<file path="src/rtl/load_store_unit.sv">
// Load/store unit between the CPU memory stage and a doubleword-organised data memory.
// Optional performance counters are enabled with `define LSU_PERF_CNT_EN.
module load_store_unit #(
   parameter int ADDR_W    = 64,
   parameter int MEM_BYTES = 1024
`ifdef LSU_PERF_CNT_EN
   ,parameter int CNT_W    = 32
`endif
) (
   input  logic              clk,
   input  logic              rst_n,
   input  logic              req_valid,
   output logic              req_ready,
   input  logic              req_write,
   input  logic [1:0]        req_size,
   input  logic              req_signed,
   input  logic [ADDR_W-1:0] req_addr,
   input  logic [63:0]       req_wdata,
   output logic              rsp_valid,
   output logic [63:0]       rsp_rdata,
   output logic              rsp_err,
   output logic [ADDR_W-1:0] mem_addr,
   output logic [63:0]       mem_wdata,
   output logic              mem_read,
   output logic              mem_write,
   input  logic [63:0]       mem_rdata
`ifdef LSU_PERF_CNT_EN
   ,output logic [CNT_W-1:0] cnt_loads
   ,output logic [CNT_W-1:0] cnt_stores
   ,output logic [CNT_W-1:0] cnt_errs
`endif
);

   typedef enum logic [1:0] {IDLE, READ, WRITE, RESP} state_t;

   state_t      state_q;
   logic        write_q;
   logic        signed_q;
   logic [1:0]  size_q;
   logic [2:0]  off_q;
   logic [63:0] wdata_q;

   logic              misaligned;
   logic              reqErr;
   logic [3:0]        sizeBytes;
   logic [ADDR_W:0]   endAddr;
   logic [5:0]        shamt;
   logic [63:0]       fieldMask;
   logic [63:0]       shifted;
   logic              signBit;
   logic [63:0]       loadData_d;
   logic [63:0]       mergeData_d;

   // The range check is done one bit wider so an address near the top cannot wrap.
   always_comb begin
      sizeBytes = 4'd1 << req_size;
      case (req_size)
         2'b00:   misaligned = 1'b0;
         2'b01:   misaligned = req_addr[0];
         2'b10:   misaligned = |req_addr[1:0];
         default: misaligned = |req_addr[2:0];
      endcase
      endAddr = {1'b0, req_addr} + (ADDR_W+1)'(sizeBytes);
      reqErr  = misaligned || (endAddr > (ADDR_W+1)'(MEM_BYTES));
   end

   always_comb begin
      shamt = {off_q, 3'b000};
      case (size_q)
         2'b00:   fieldMask = 64'h0000_0000_0000_00FF;
         2'b01:   fieldMask = 64'h0000_0000_0000_FFFF;
         2'b10:   fieldMask = 64'h0000_0000_FFFF_FFFF;
         default: fieldMask = 64'hFFFF_FFFF_FFFF_FFFF;
      endcase
      shifted = mem_rdata >> shamt;
      case (size_q)
         2'b00:   signBit = shifted[7];
         2'b01:   signBit = shifted[15];
         2'b10:   signBit = shifted[31];
         default: signBit = 1'b0;
      endcase
      loadData_d  = (signed_q && signBit) ? (shifted | ~fieldMask) : (shifted & fieldMask);
      mergeData_d = (mem_rdata & ~(fieldMask << shamt)) | ((wdata_q & fieldMask) << shamt);
   end

   always_ff @(posedge clk) begin
      if (!rst_n) begin
         state_q   <= IDLE;
         write_q   <= 1'b0;
         signed_q  <= 1'b0;
         size_q    <= 2'b00;
         off_q     <= 3'b000;
         wdata_q   <= '0;
         req_ready <= 1'b1;
         rsp_valid <= 1'b0;
         rsp_err   <= 1'b0;
         rsp_rdata <= '0;
         mem_read  <= 1'b0;
         mem_write <= 1'b0;
         mem_addr  <= '0;
         mem_wdata <= '0;
`ifdef LSU_PERF_CNT_EN
         cnt_loads  <= '0;
         cnt_stores <= '0;
         cnt_errs   <= '0;
`endif
      end else begin
         case (state_q)
            IDLE: begin
               if (req_valid) begin
                  req_ready <= 1'b0;
                  write_q   <= req_write;
                  signed_q  <= req_signed;
                  size_q    <= req_size;
                  off_q     <= req_addr[2:0];
                  wdata_q   <= req_wdata;
                  if (reqErr) begin
                     state_q   <= RESP;
                     rsp_valid <= 1'b1;
                     rsp_err   <= 1'b1;
                     rsp_rdata <= '0;
                  end else if (!req_write || req_size != 2'b11) begin
                     state_q  <= READ;
                     mem_read <= 1'b1;
                     mem_addr <= {req_addr[ADDR_W-1:3], 3'b000};
                  end else begin
                     state_q   <= WRITE;
                     mem_write <= 1'b1;
                     mem_addr  <= {req_addr[ADDR_W-1:3], 3'b000};
                     mem_wdata <= req_wdata;
                  end
               end
            end
            READ: begin
               mem_read <= 1'b0;
               if (write_q) begin
                  state_q   <= WRITE;
                  mem_write <= 1'b1;
                  mem_wdata <= mergeData_d;
               end else begin
                  state_q   <= RESP;
                  rsp_valid <= 1'b1;
                  rsp_rdata <= loadData_d;
               end
            end
            WRITE: begin
               mem_write <= 1'b0;
               state_q   <= RESP;
               rsp_valid <= 1'b1;
               rsp_rdata <= '0;
            end
            RESP: begin
               state_q   <= IDLE;
               rsp_valid <= 1'b0;
               rsp_err   <= 1'b0;
               rsp_rdata <= '0;
               req_ready <= 1'b1;
`ifdef LSU_PERF_CNT_EN
               // An errored access counts only as an error, regardless of direction.
               if (rsp_err)
                  cnt_errs <= cnt_errs + CNT_W'(1);
               else if (write_q)
                  cnt_stores <= cnt_stores + CNT_W'(1);
               else
                  cnt_loads <= cnt_loads + CNT_W'(1);
`endif
            end
            default: state_q <= IDLE;
         endcase
      end
   end

endmodule

</file>
<file path="config.mk">
export PLATFORM = asap7
export DESIGN_NAME = load_store_unit
export DESIGN_NICKNAME = d
export VERILOG_FILES = /design/src/rtl/load_store_unit.sv
export SDC_FILE = /design/constraint.sdc
export NUM_CORES = 1
export LEC_CHECK = 0
export ABC_AREA = 1
export BUFFER_PORTS_ARGS = -buffer_cell BUFx2_ASAP7_75t_R
export CAP_MARGIN = 40
export CORE_ASPECT_RATIO = 0.7
export CORE_MARGIN = 1.5
export CORE_UTILIZATION = 49
export CORNER = BC
export CTS_BUF_LIST = BUFx8_ASAP7_75t_R
export CTS_CLUSTER_DIAMETER = 30
export DETAILED_ROUTE_END_ITERATION = 16
export PLACE_DENSITY_LB_ADDON = 0.2
export SETUP_SLACK_MARGIN = 5.0
export SYNTH_ARGS = -nofsm -noshare
export SYNTH_HDL_FRONTEND = slang
export SYNTH_SLANG_ARGS = --single-unit
</file>
<file path="constraint.sdc">
# times in ps, capacitances in fF
create_clock -name clk -period 480 [get_ports clk]
set_input_delay 96 -clock clk [delete_from_list [all_inputs] [get_ports clk]]
set_output_delay 96 -clock clk [all_outputs]
set_load 3 [all_outputs]
</file>
==> qor.yml, run 1 <==
antenna-diode-count: 0
min_path_type: "reg -> reg"
grt_first_pass_wirelength_mm: 14.8
cts_made_buffers: 31
routed_via_density: 8.12
cts_resized: 0
dp_hpwl_mm: 8.38
netlist_area_sq_um: 324
final_cells: 3378
port_buffers: 392
timing_max_transition_violations_final: 0
fin_crit_ps: 413
worstSetupStartpointType: "input port"
finClkSkew_ps: 5.78
path_delay_family: "simple AND/OR/NAND/NOR gates"
synth_warnings: 1
ratio_of_cells_with_drive_above_1_in_the_final_layout: 0.311
worstReg2RegStart: "off_q[0]$_SDFFE_PN0P_"
cts.hold.buffers_added: 0
layout.filler_cells: 3639
num_rows: 79
layout.cells.most_common_list: "INVx1_ASAP7_75t_R, BUFx2_ASAP7_75t_R, NAND2x1_ASAP7_75t_R"
postRouteAntennaNets: 0
cp-startpoint: "req_size[0]"
clock-root-buffer: "BUFx8_ASAP7_75t_R"
synth_ff_type: "DFFHQNx1_ASAP7_75t_R"
placedCellCount: 3321
die_w_um: 33.7
area_delta_synth_final_pct: 10.2
layout_commonest_cell: "INVx1_ASAP7_75t_R"
grtUsageTotal: 0.143
multi_input_comb_area_sq_um: 207
worstPathArrival_ps: 466
clock_tree.buffer_depth: 3
place.gp.congestion: 0.655
timing_worst_slew_pin_value_ps: 254
max_slew_margin: 0.207
postPlaceCellArea_sq_um: 349
number_of_setup_violations_in_the_final_report: 0
numClockSinks: 267
first_pass_iters: 4
number_of_synthesized_register_bits: 267
outcome: "finished clean"
die_h_um: 24.5
achievable-frequency_ghz: 2.42
maxCapViolCount: 0
post_cts.repair.setup_buffers: 0
timing.setup.critical_path_class: "in -> reg"
overflow: 0
syn-instance-count: 2864
grt_start_max_net_pins: 108
power.density_nw_per_um2: 8010
cts_tree: "done"
worst_path_largest_cell_delay_ps: 37
rsz0062_at_grt: "false"
netlist-cell-type-count: 44
placeableCoreArea_sq_um: 654
vdd_ir_drop_max_uv: 3350
leakagePower_uw: 0.222
final.period_utilization: 0.860
floorplan.die_area_sq_um: 827
fin_nets: 3356
seq_area_sq_um: 77.9
detail_route.wirelength_mm: 10.4
critical_path_peak_fanout: 12
initialDrtViolationCount: 569
drt_drc_violations_left: 0
clk_transition_reported_paths_ps: 12
syn-mean-instance-area_sq_um: 0.113
timing.hold.worst.start: "rsp_rdata[3]$_SDFFE_PN0P_"
ys_async_sr_fraction: 0
crit_chain: "BUFx2, BUFx3, OAI21x1, NOR3x1, OAI21x1, NOR3x1, NAND2x1, NOR2x1, NOR2x1, NAND2x1, NOR2x1, NAND2x1, NOR2x1, NAND3x2, AOI21x1, BUFx6f, BUFx6f, NAND3x1, AOI21x1"
routed_wire_length_per_instance_um: 3.07
final_std_cell_area_no_fill_sq_um: 357
start_util: 0.495
setup_total_negative_slack_ps: 0
synth_sequential_area_ratio: 0.240
overall_via_count_from_detail_route: 27443
worstSetupEndpointType: "flip-flop"
path_common_cell: "NOR2x1_ASAP7_75t_R"
critical_path.n_buffers_inverters: 4
h-tree-depth: 1
worst_path_max_delay_cell: "NOR3x1_ASAP7_75t_R"
floorplan.io_pins: 396
timing_hold_violations_final: 0
critPathRequiredTime_ps: 534
vias_in_the_first_global_route: 23955
insertion_delay_ps: 70
[flip-flops by register name, indices dropped and copies added, names as in the netlist]
name,flops
mem_wdata,64
rsp_rdata,64
wdata_q,64
mem_addr,61
off_q,3
size_q,2
state_q,2
mem_read,1
mem_write,1
req_ready,1
rsp_err,1
rsp_valid,1
signed_q,1
write_q,1
[cells by family (layout without fill, tap and decap cells)]
group,after synthesis,in the layout,share of synthesized area
xor gates and xnor gates,34,34,0.0169
and+or+nand+nor,915,915,0.297
AOI/OAI and AO/OA,977,977,0.325
DFF,267,267,0.240
other,1,3,0.000135
buffers and inverters,670,984,0.121
[area by class of cell]
| class | instances | share of cell area |
|---|---|---|
| Clock inverter | 16 | 0.00237 |
| Inverter | 459 | 0.0570 |
| Timing Repair Buffer | 469 | 0.106 |
| Sequential cell | 267 | 0.218 |
| Tap cell | 198 | 0.0162 |
| Multi-Input combinational cell | 1926 | 0.580 |
| Tie cell | 3 | 0.000368 |
| Clock buffer | 40 | 0.0196 |
[worst paths after layout]
| check | cells past startpoint | slack [ps] | to |
|---|---|---|---|
| worst max-delay path | 19 | 67 | mem_wdata[25]$_SDFFE_PN0P_ |
| worst min-delay path | 1 | 36 | rsp_rdata[3]$_SDFFE_PN0P_ |
| worst min register to register | 1 | 36 | rsp_rdata[3]$_SDFFE_PN0P_ |
| worst max register to register | 10 | 97 | mem_wdata[16]$_SDFFE_PN0P_ |
[routing by layer]
| layer | share of wire | vias up | wire [um] | GRT usage |
|---|---|---|---|---|
| M7 | 0 | - | 0 | 0 |
| M6 | 0.0012 | 0 | 12 | 0 |
| M5 | 0.044 | 12 | 457 | 0.0368 |
| M4 | 0.19 | 421 | 1970 | 0.0895 |
| M3 | 0.41 | 2432 | 4220 | 0.244 |
| M2 | 0.36 | 14641 | 3700 | 0.340 |
| M1 | - | 9937 | - | - |
[power by group]
part | internal, uW | total (uW) | switching, uW
clock network | 385 | 712 | 327
logic | 456 | 1170 | 713
registers | 939 | 979 | 40.3
total | 1780 | 2860 | 1080
[Yosys cell counts, types with 2 or more instances]
master	count	area (sq um)
DFFHQNx1_ASAP7_75t_R	267	77.9
AOI211x1_ASAP7_75t_R	4	0.700
BUFx2_ASAP7_75t_R	179	13.0
NAND2x1_ASAP7_75t_R	305	26.7
OA21x2_ASAP7_75t_R	183	18.7
AND3x4_ASAP7_75t_R	50	10.2
NAND3x1_ASAP7_75t_R	98	15.7
OA22x2_ASAP7_75t_R	40	5.83
INVx1_ASAP7_75t_R	455	19.9
AND3x1_ASAP7_75t_R	71	6.21
BUFx3_ASAP7_75t_R	3	0.262
BUFx12f_ASAP7_75t_R	11	2.89
AO221x1_ASAP7_75t_R	6	0.875
AO22x1_ASAP7_75t_R	37	4.86
XOR2x2_ASAP7_75t_R	23	3.69
AOI21x1_ASAP7_75t_R	193	22.5
AOI22x1_ASAP7_75t_R	9	1.31
NOR2x2_ASAP7_75t_R	9	1.31
OR4x1_ASAP7_75t_R	4	0.408
NOR2x1_ASAP7_75t_R	225	19.7
NAND2x2_ASAP7_75t_R	6	0.875
OA211x2_ASAP7_75t_R	30	3.50
AND2x2_ASAP7_75t_R	105	9.19
AO21x1_ASAP7_75t_R	293	25.6
XNOR2x2_ASAP7_75t_R	9	1.44
AO32x1_ASAP7_75t_R	10	1.17
OAI22x1_ASAP7_75t_R	3	0.437
OAI21x1_ASAP7_75t_R	169	19.7
AND4x1_ASAP7_75t_R	14	1.43
BUFx6f_ASAP7_75t_R	16	2.33
NOR3x1_ASAP7_75t_R	23	3.69
INVx2_ASAP7_75t_R	2	0.117
[through the flow]
| step | hold WS, ps | util | setup WS [ps] | power (uW) |
|---|---|---|---|---|
| after floorplan | 35.1 | - | 37.5 | 1960 |
| after global placement | 36.3 | 0.531 | 9.75 | 2140 |
| after detailed placement | 36.4 | 0.533 | 6.16 | 2140 |
| after CTS | 36.3 | 0.545 | 84.2 | 2840 |
| after global routing | 36.8 | 0.545 | 62.8 | 2920 |
| final | 36.4 | 0.545 | 67.3 | 2860 |
Note: power is estimated with default switching activity, not from simulation.
==> inputs of run 2 (changes only) <==
==> constraint.sdc (replaced) <==
# times in ps, capacitances in fF
create_clock -name clk -period 520 [get_ports clk]
set_input_delay 104 -clock clk [delete_from_list [all_inputs] [get_ports clk]]
set_output_delay 104 -clock clk [all_outputs]
set_load 3 [all_outputs]
==> run 2 against run 1 <==
Compared with the run above:
- routed wire length shrank 1.7%
- clock power shrank 8.1%
- combinational power decreased by 9%
- final area decreased by 0.50%
- sequential power decreased by 6.9%
- register-to-register slack better by 30 ps
- first-iteration DRC count increased by 6.3%
- via count down 1.2%
- sequential share of layout area increased by 0.11 points
- count of clock-buffer cells in the layout shrank 1
- critical path depth increased by 1
- global-route usage fell by 0.24 points
==> qor.yml, run 2 (same netlist as run 1, synthesis figures left out) <==
worst_path_largest_cell_delay_ps: 30
m3WireLength_mm: 4.04
seq_area_sq_um: 77.9
initialDrtViolationCount: 605
m2Wirelength_mm: 3.68
largest_registers: "mem_wdata x64, rsp_rdata x64, wdata_q x64"
crit_chain: "BUFx2, NAND2x1, NOR2x1, NAND2x2, NOR2x2, INVx2, AOI21x1, NAND2x1, NOR2x2, AOI21x1, NOR2x1, NAND2x1, NOR2x1, NAND2x1, NOR2x2, NAND3x2, AOI21x1, BUFx24, NAND3x1, AOI21x1"
setup_total_negative_slack_ps: 0
layout_commonest_cell: "INVx1_ASAP7_75t_R"
power.sequential.fraction: 0.347
grtUsageTotal: 0.141
wl_m4_mm: 1.91
rsz0062_at_grt: "false"
timing_max_transition_violations_final: 0
number_of_setup_violations_in_the_final_report: 0
numClockSinks: 267
start_util: 0.495
fin_nets: 3334
floorplan.io_pins: 396
vdd_ir_drop_max_uv: 3570
power.share.switching: 0.379
insertion_delay_ps: 70
drt_drc_violations_left: 0
final.period_utilization: 0.865
worst_path_max_delay_cell: "NAND2x1_ASAP7_75t_R"
placeableCoreArea_sq_um: 654
clk_transition_reported_paths_ps: 12
layout.filler_cells: 3646
leakagePower_uw: 0.220
cell_internal_pwr_uw: 1630
power.clock.fraction: 0.249
die_h_um: 24.5
timing_hold_violations_final: 0
outcome: "finished clean"
floorplan.die_area_sq_um: 827
critical_path_peak_fanout: 36
postPlaceCellArea_sq_um: 347
clock-root-buffer: "BUFx8_ASAP7_75t_R"
cts.hold.buffers_added: 0
worstSetupEndpointType: "flip-flop"
worstPathArrival_ps: 513
dp_hpwl_mm: 8.21
finClkSkew_ps: 5.25
h-tree-depth: 1
vias_in_the_first_global_route: 24147
post_cts.repair.setup_buffers: 0
overall_via_count_from_detail_route: 27116
postRouteAntennaNets: 0
maxCapViolCount: 0
port_buffers: 392
timing.setup.critical_path_class: "in -> reg"
num_rows: 79
cts_made_buffers: 31
die_w_um: 33.7
worstSetupStartpointType: "input port"
min_path_type: "reg -> reg"
timing_worst_slew_pin_value_ps: 290
layout.cells.most_common_list: "INVx1_ASAP7_75t_R, BUFx2_ASAP7_75t_R, NAND2x1_ASAP7_75t_R"
netSwitchingPower_uw: 996
power.density_nw_per_um2: 7390
total_power_of_the_final_layout_uw: 2620
area_delta_synth_final_pct: 9.61
ratio_of_cells_with_drive_above_1_in_the_final_layout: 0.307
overflow: 0
routed_wire_length_per_instance_um: 3.03
first_pass_iters: 4
detail_route.wirelength_mm: 10.2
critPathRequiredTime_ps: 584
grt_first_pass_wirelength_mm: 14.6
clock_tree.buffer_depth: 3
fin_crit_ps: 450
antenna-diode-count: 0
cts_tree: "done"
p_comb_frac: 0.404
multi_input_comb_area_sq_um: 207
achievable-frequency_ghz: 2.22
final_std_cell_area_no_fill_sq_um: 355
place.gp.congestion: 0.653
grt_start_max_net_pins: 95
cts_resized: 0
routed_via_density: 8.08
reg2reg_setup_slack_ps: 126
max_slew_margin: 0.0928
run 2: layer usage:
metal,track usage,up-vias
M1,-,9895
M5,0.0415,30
M6,0.00284,2
M2,0.335,14411
M4,0.0880,426
M7,0,-
M3,0.234,2352
run 2: worst max-delay path, delay by kind of cell:
kind            cells  cell delay (ps)
compound gates      4               64
buf+inv             3               59
simple gates       13              243
run 2: per-stage QoR:
stage          hold WS (ps)   util  cells  setup WS [ps]
2_1_floorplan          35.1      -   2866           69.5
3_3_place_gp           36.3  0.528   3295           23.5
3_5_place_dp           36.3  0.531   3300           21.8
4_1_cts                36.7  0.543   3358           94.1
5_1_grt                37.2  0.543   3358           68.5
6_report               36.3  0.543   3358           70.5
run 2: worst paths after layout:
kind	from	end	cells after the start
worst max-delay path	req_addr[9]	mem_wdata[38]$_SDFFE_PN0P_	20
worst min register to register	rsp_rdata[3]$_SDFFE_PN0P_	rsp_rdata[3]$_SDFFE_PN0P_	1
worst min-delay path	rsp_rdata[3]$_SDFFE_PN0P_	rsp_rdata[3]$_SDFFE_PN0P_	1
worst max register to register	off_q[0]$_SDFFE_PN0P_	mem_wdata[24]$_SDFFE_PN0P_	10
run 2: layout make-up:
type,instances,share of cell area
multi-input combinational,1926,0.583
clock inverter,19,0.00312
sequential,267,0.219
tie,3,0.000370
clock buffer,39,0.0192
tap,198,0.0163
inverter,459,0.0573
timing repair buffer,447,0.101
run 2: power by group through the flow:
stage / clock [uW] / sequential [uW] / combinational, uW
floorplan: 0 / 916 / 892
global placement: 0 / 934 / 1030
detailed placement: 0 / 935 / 1040
CTS: 657 / 910 / 1040
global route: 683 / 913 / 1090
finish: 654 / 911 / 1060
==> inputs of run 3 (changes only) <==
--- a/config.mk
+++ b/config.mk
@@ -15,7 +15,7 @@
 export CTS_BUF_LIST = BUFx8_ASAP7_75t_R
 export CTS_CLUSTER_DIAMETER = 30
 export DETAILED_ROUTE_END_ITERATION = 16
-export PLACE_DENSITY_LB_ADDON = 0.2
+export PLACE_DENSITY = 0.8
 export SETUP_SLACK_MARGIN = 5.0
 export SYNTH_ARGS = -nofsm -noshare
 export SYNTH_HDL_FRONTEND = slang
==> run 3 against run 2 <==
Compared with the run above:
- clock skew increased by 0.98 ps
- global-route usage decreased by 0.41 points
- sequential share of layout area about the same
- final area decreased by 0.11%
- worst hold slack gained 0.11 ps
- sequential power shrank 0.8%
- core utilization shrank 0.062 points
- first-iteration DRC count grew 20%
- combinational power is essentially flat
- power decreased by 1.1%
- critical path type unchanged
- critical endpoint is now mem_addr[57]$_SDFFE_PN0P_
==> qor.yml, run 3 (same netlist as run 1, synthesis figures left out) <==
outcome: "finished clean"
die_w_um: 33.7
initialDrtViolationCount: 726
h-tree-depth: 1
finClkSkew_ps: 6.24
max_slew_margin: 0.265
floorplan.io_pins: 396
die_h_um: 24.5
reg2regPathDepth: 12
worstSetupStartpointType: "input port"
postRouteAntennaNets: 0
number_of_setup_violations_in_the_final_report: 0
min_path_type: "reg -> reg"
layout_commonest_cell: "INVx1_ASAP7_75t_R"
routed_via_density: 7.98
port_buffers: 392
insertion_delay_ps: 68
timing_worst_slew_pin_value_ps: 235
dp_hpwl_mm: 8.08
area_delta_synth_final_pct: 9.48
fin_crit_ps: 442
setup_total_negative_slack_ps: 0
overall_via_count_from_detail_route: 26789
clk_transition_reported_paths_ps: 13
timing_hold_violations_final: 0
floorplan.die_area_sq_um: 827
rsz0062_at_grt: "false"
grt_start_max_net_pins: 109
vdd_ir_drop_max_uv: 2790
wl_m4_mm: 2.09
numClockSinks: 267
layout.filler_cells: 3558
worstPathArrival_ps: 499
power.density_nw_per_um2: 7320
leakagePower_uw: 0.220
final.period_utilization: 0.850
cts_resized: 0
worstSetupEndpointType: "flip-flop"
critPathRequiredTime_ps: 578
start_util: 0.495
drt_drc_violations_left: 0
timing_max_transition_violations_final: 0
layout.cells.most_common_list: "INVx1_ASAP7_75t_R, BUFx2_ASAP7_75t_R, NAND2x1_ASAP7_75t_R"
grtUsageTotal: 0.137
placeableCoreArea_sq_um: 654
multi_input_comb_area_sq_um: 207
clock-root-buffer: "BUFx8_ASAP7_75t_R"
final_cells: 3359
critical_path_peak_fanout: 14
routed_wire_length_per_instance_um: 2.97
place.gp.congestion: 0.660
antenna-diode-count: 0
m2Wirelength_mm: 3.31
overflow: 0
cts.hold.buffers_added: 0
cts_made_buffers: 31
ratio_of_cells_with_drive_above_1_in_the_final_layout: 0.307
total_power_of_the_final_layout_uw: 2600
largest_registers: "mem_wdata x64, rsp_rdata x64, wdata_q x64"
m3WireLength_mm: 3.96
worst_hold_path.num_cells: 1
grt_first_pass_wirelength_mm: 14.1
achievable-frequency_ghz: 2.26
timing.setup.critical_path_class: "in -> reg"
vias_in_the_first_global_route: 23142
first_pass_iters: 4
detail_route.wirelength_mm: 9.96
placedCellCount: 3304
post_cts.repair.setup_buffers: 0
num_rows: 79
seq_area_sq_um: 77.9
fin_nets: 3338
maxCapViolCount: 0
clock_tree.buffer_depth: 3
cts_tree: "done"
==> run 3: cell count changes in the layout (fill, tap and decap cells not counted), sizes merged <==
cell and delta:
BUF +4, INV -3
==> run 3: power breakdown <==
part	leakage [uW]	switching (uW)	internal [uW]
sequential	0.0438	36.9	867
clock	0.00633	293	346
combinational	0.170	651	404
total	0.220	980	1620
==> run 3: routing by layer <==
| layer | GRT usage | share of wire | vias to the layer above |
|---|---|---|---|
| M5 | 0.0466 | 0.059 | 20 |
| M4 | 0.0954 | 0.21 | 415 |
| M6 | 0 | 0.0014 | 0 |
| M3 | 0.227 | 0.40 | 2463 |
| M2 | 0.311 | 0.33 | 13987 |
| M7 | 0 | 0 | - |
| M1 | - | - | 9904 |
==> run 3: through the flow <==
step                      area, sq um  worst slack (ps)  utilization  hold WS, ps
final                             355              78.2        0.542         36.5
after global routing              355              67.0        0.542         37.5
after CTS                         355              84.7        0.542         36.7
after detailed placement          347              10.0        0.530         36.3
after global placement            345              15.9        0.528         36.0
after floorplan                   324              69.5            -         35.1
==> run 3: final cells by class <==
cell class | instances | share of cell area
tap | 198 | 0.0163
tie | 3 | 0.000370
timing repair buffer | 451 | 0.101
clock inverter | 16 | 0.00230
sequential | 267 | 0.220
clock buffer | 39 | 0.0192
multi-input combinational | 1926 | 0.584
inverter | 459 | 0.0573
==> run 3: worst paths after layout <==
kind	from	end	slack, ps
min reg2reg	rsp_rdata[0]$_SDFFE_PN0P_	rsp_rdata[0]$_SDFFE_PN0P_	36
min	rsp_rdata[0]$_SDFFE_PN0P_	rsp_rdata[0]$_SDFFE_PN0P_	36
max reg2reg	off_q[0]$_SDFFE_PN0P_	rsp_rdata[28]$_SDFFE_PN0P_	140
max	req_addr[8]	mem_addr[57]$_SDFFE_PN0P_	78
==> run 3: worst max-delay path, cell delays in order <==
cell,delay [ps]
BUFx2_ASAP7_75t_R,20
NAND2x1_ASAP7_75t_R,17
NOR2x1_ASAP7_75t_R,15
NAND2x2_ASAP7_75t_R,26
NOR2x2_ASAP7_75t_R,17
INVx2_ASAP7_75t_R,14
AOI21x1_ASAP7_75t_R,19
NAND2x1_ASAP7_75t_R,29
NOR2x2_ASAP7_75t_R,25
AOI21x1_ASAP7_75t_R,14
NOR2x1_ASAP7_75t_R,10
NAND2x1_ASAP7_75t_R,12
NOR2x1_ASAP7_75t_R,9
NAND2x1_ASAP7_75t_R,14
NOR2x2_ASAP7_75t_R,12
NAND3x2_ASAP7_75t_R,21
NOR2x2_ASAP7_75t_R,26
INVx5_ASAP7_75t_R,22
BUFx3_ASAP7_75t_R,32
AND3x4_ASAP7_75t_R,25
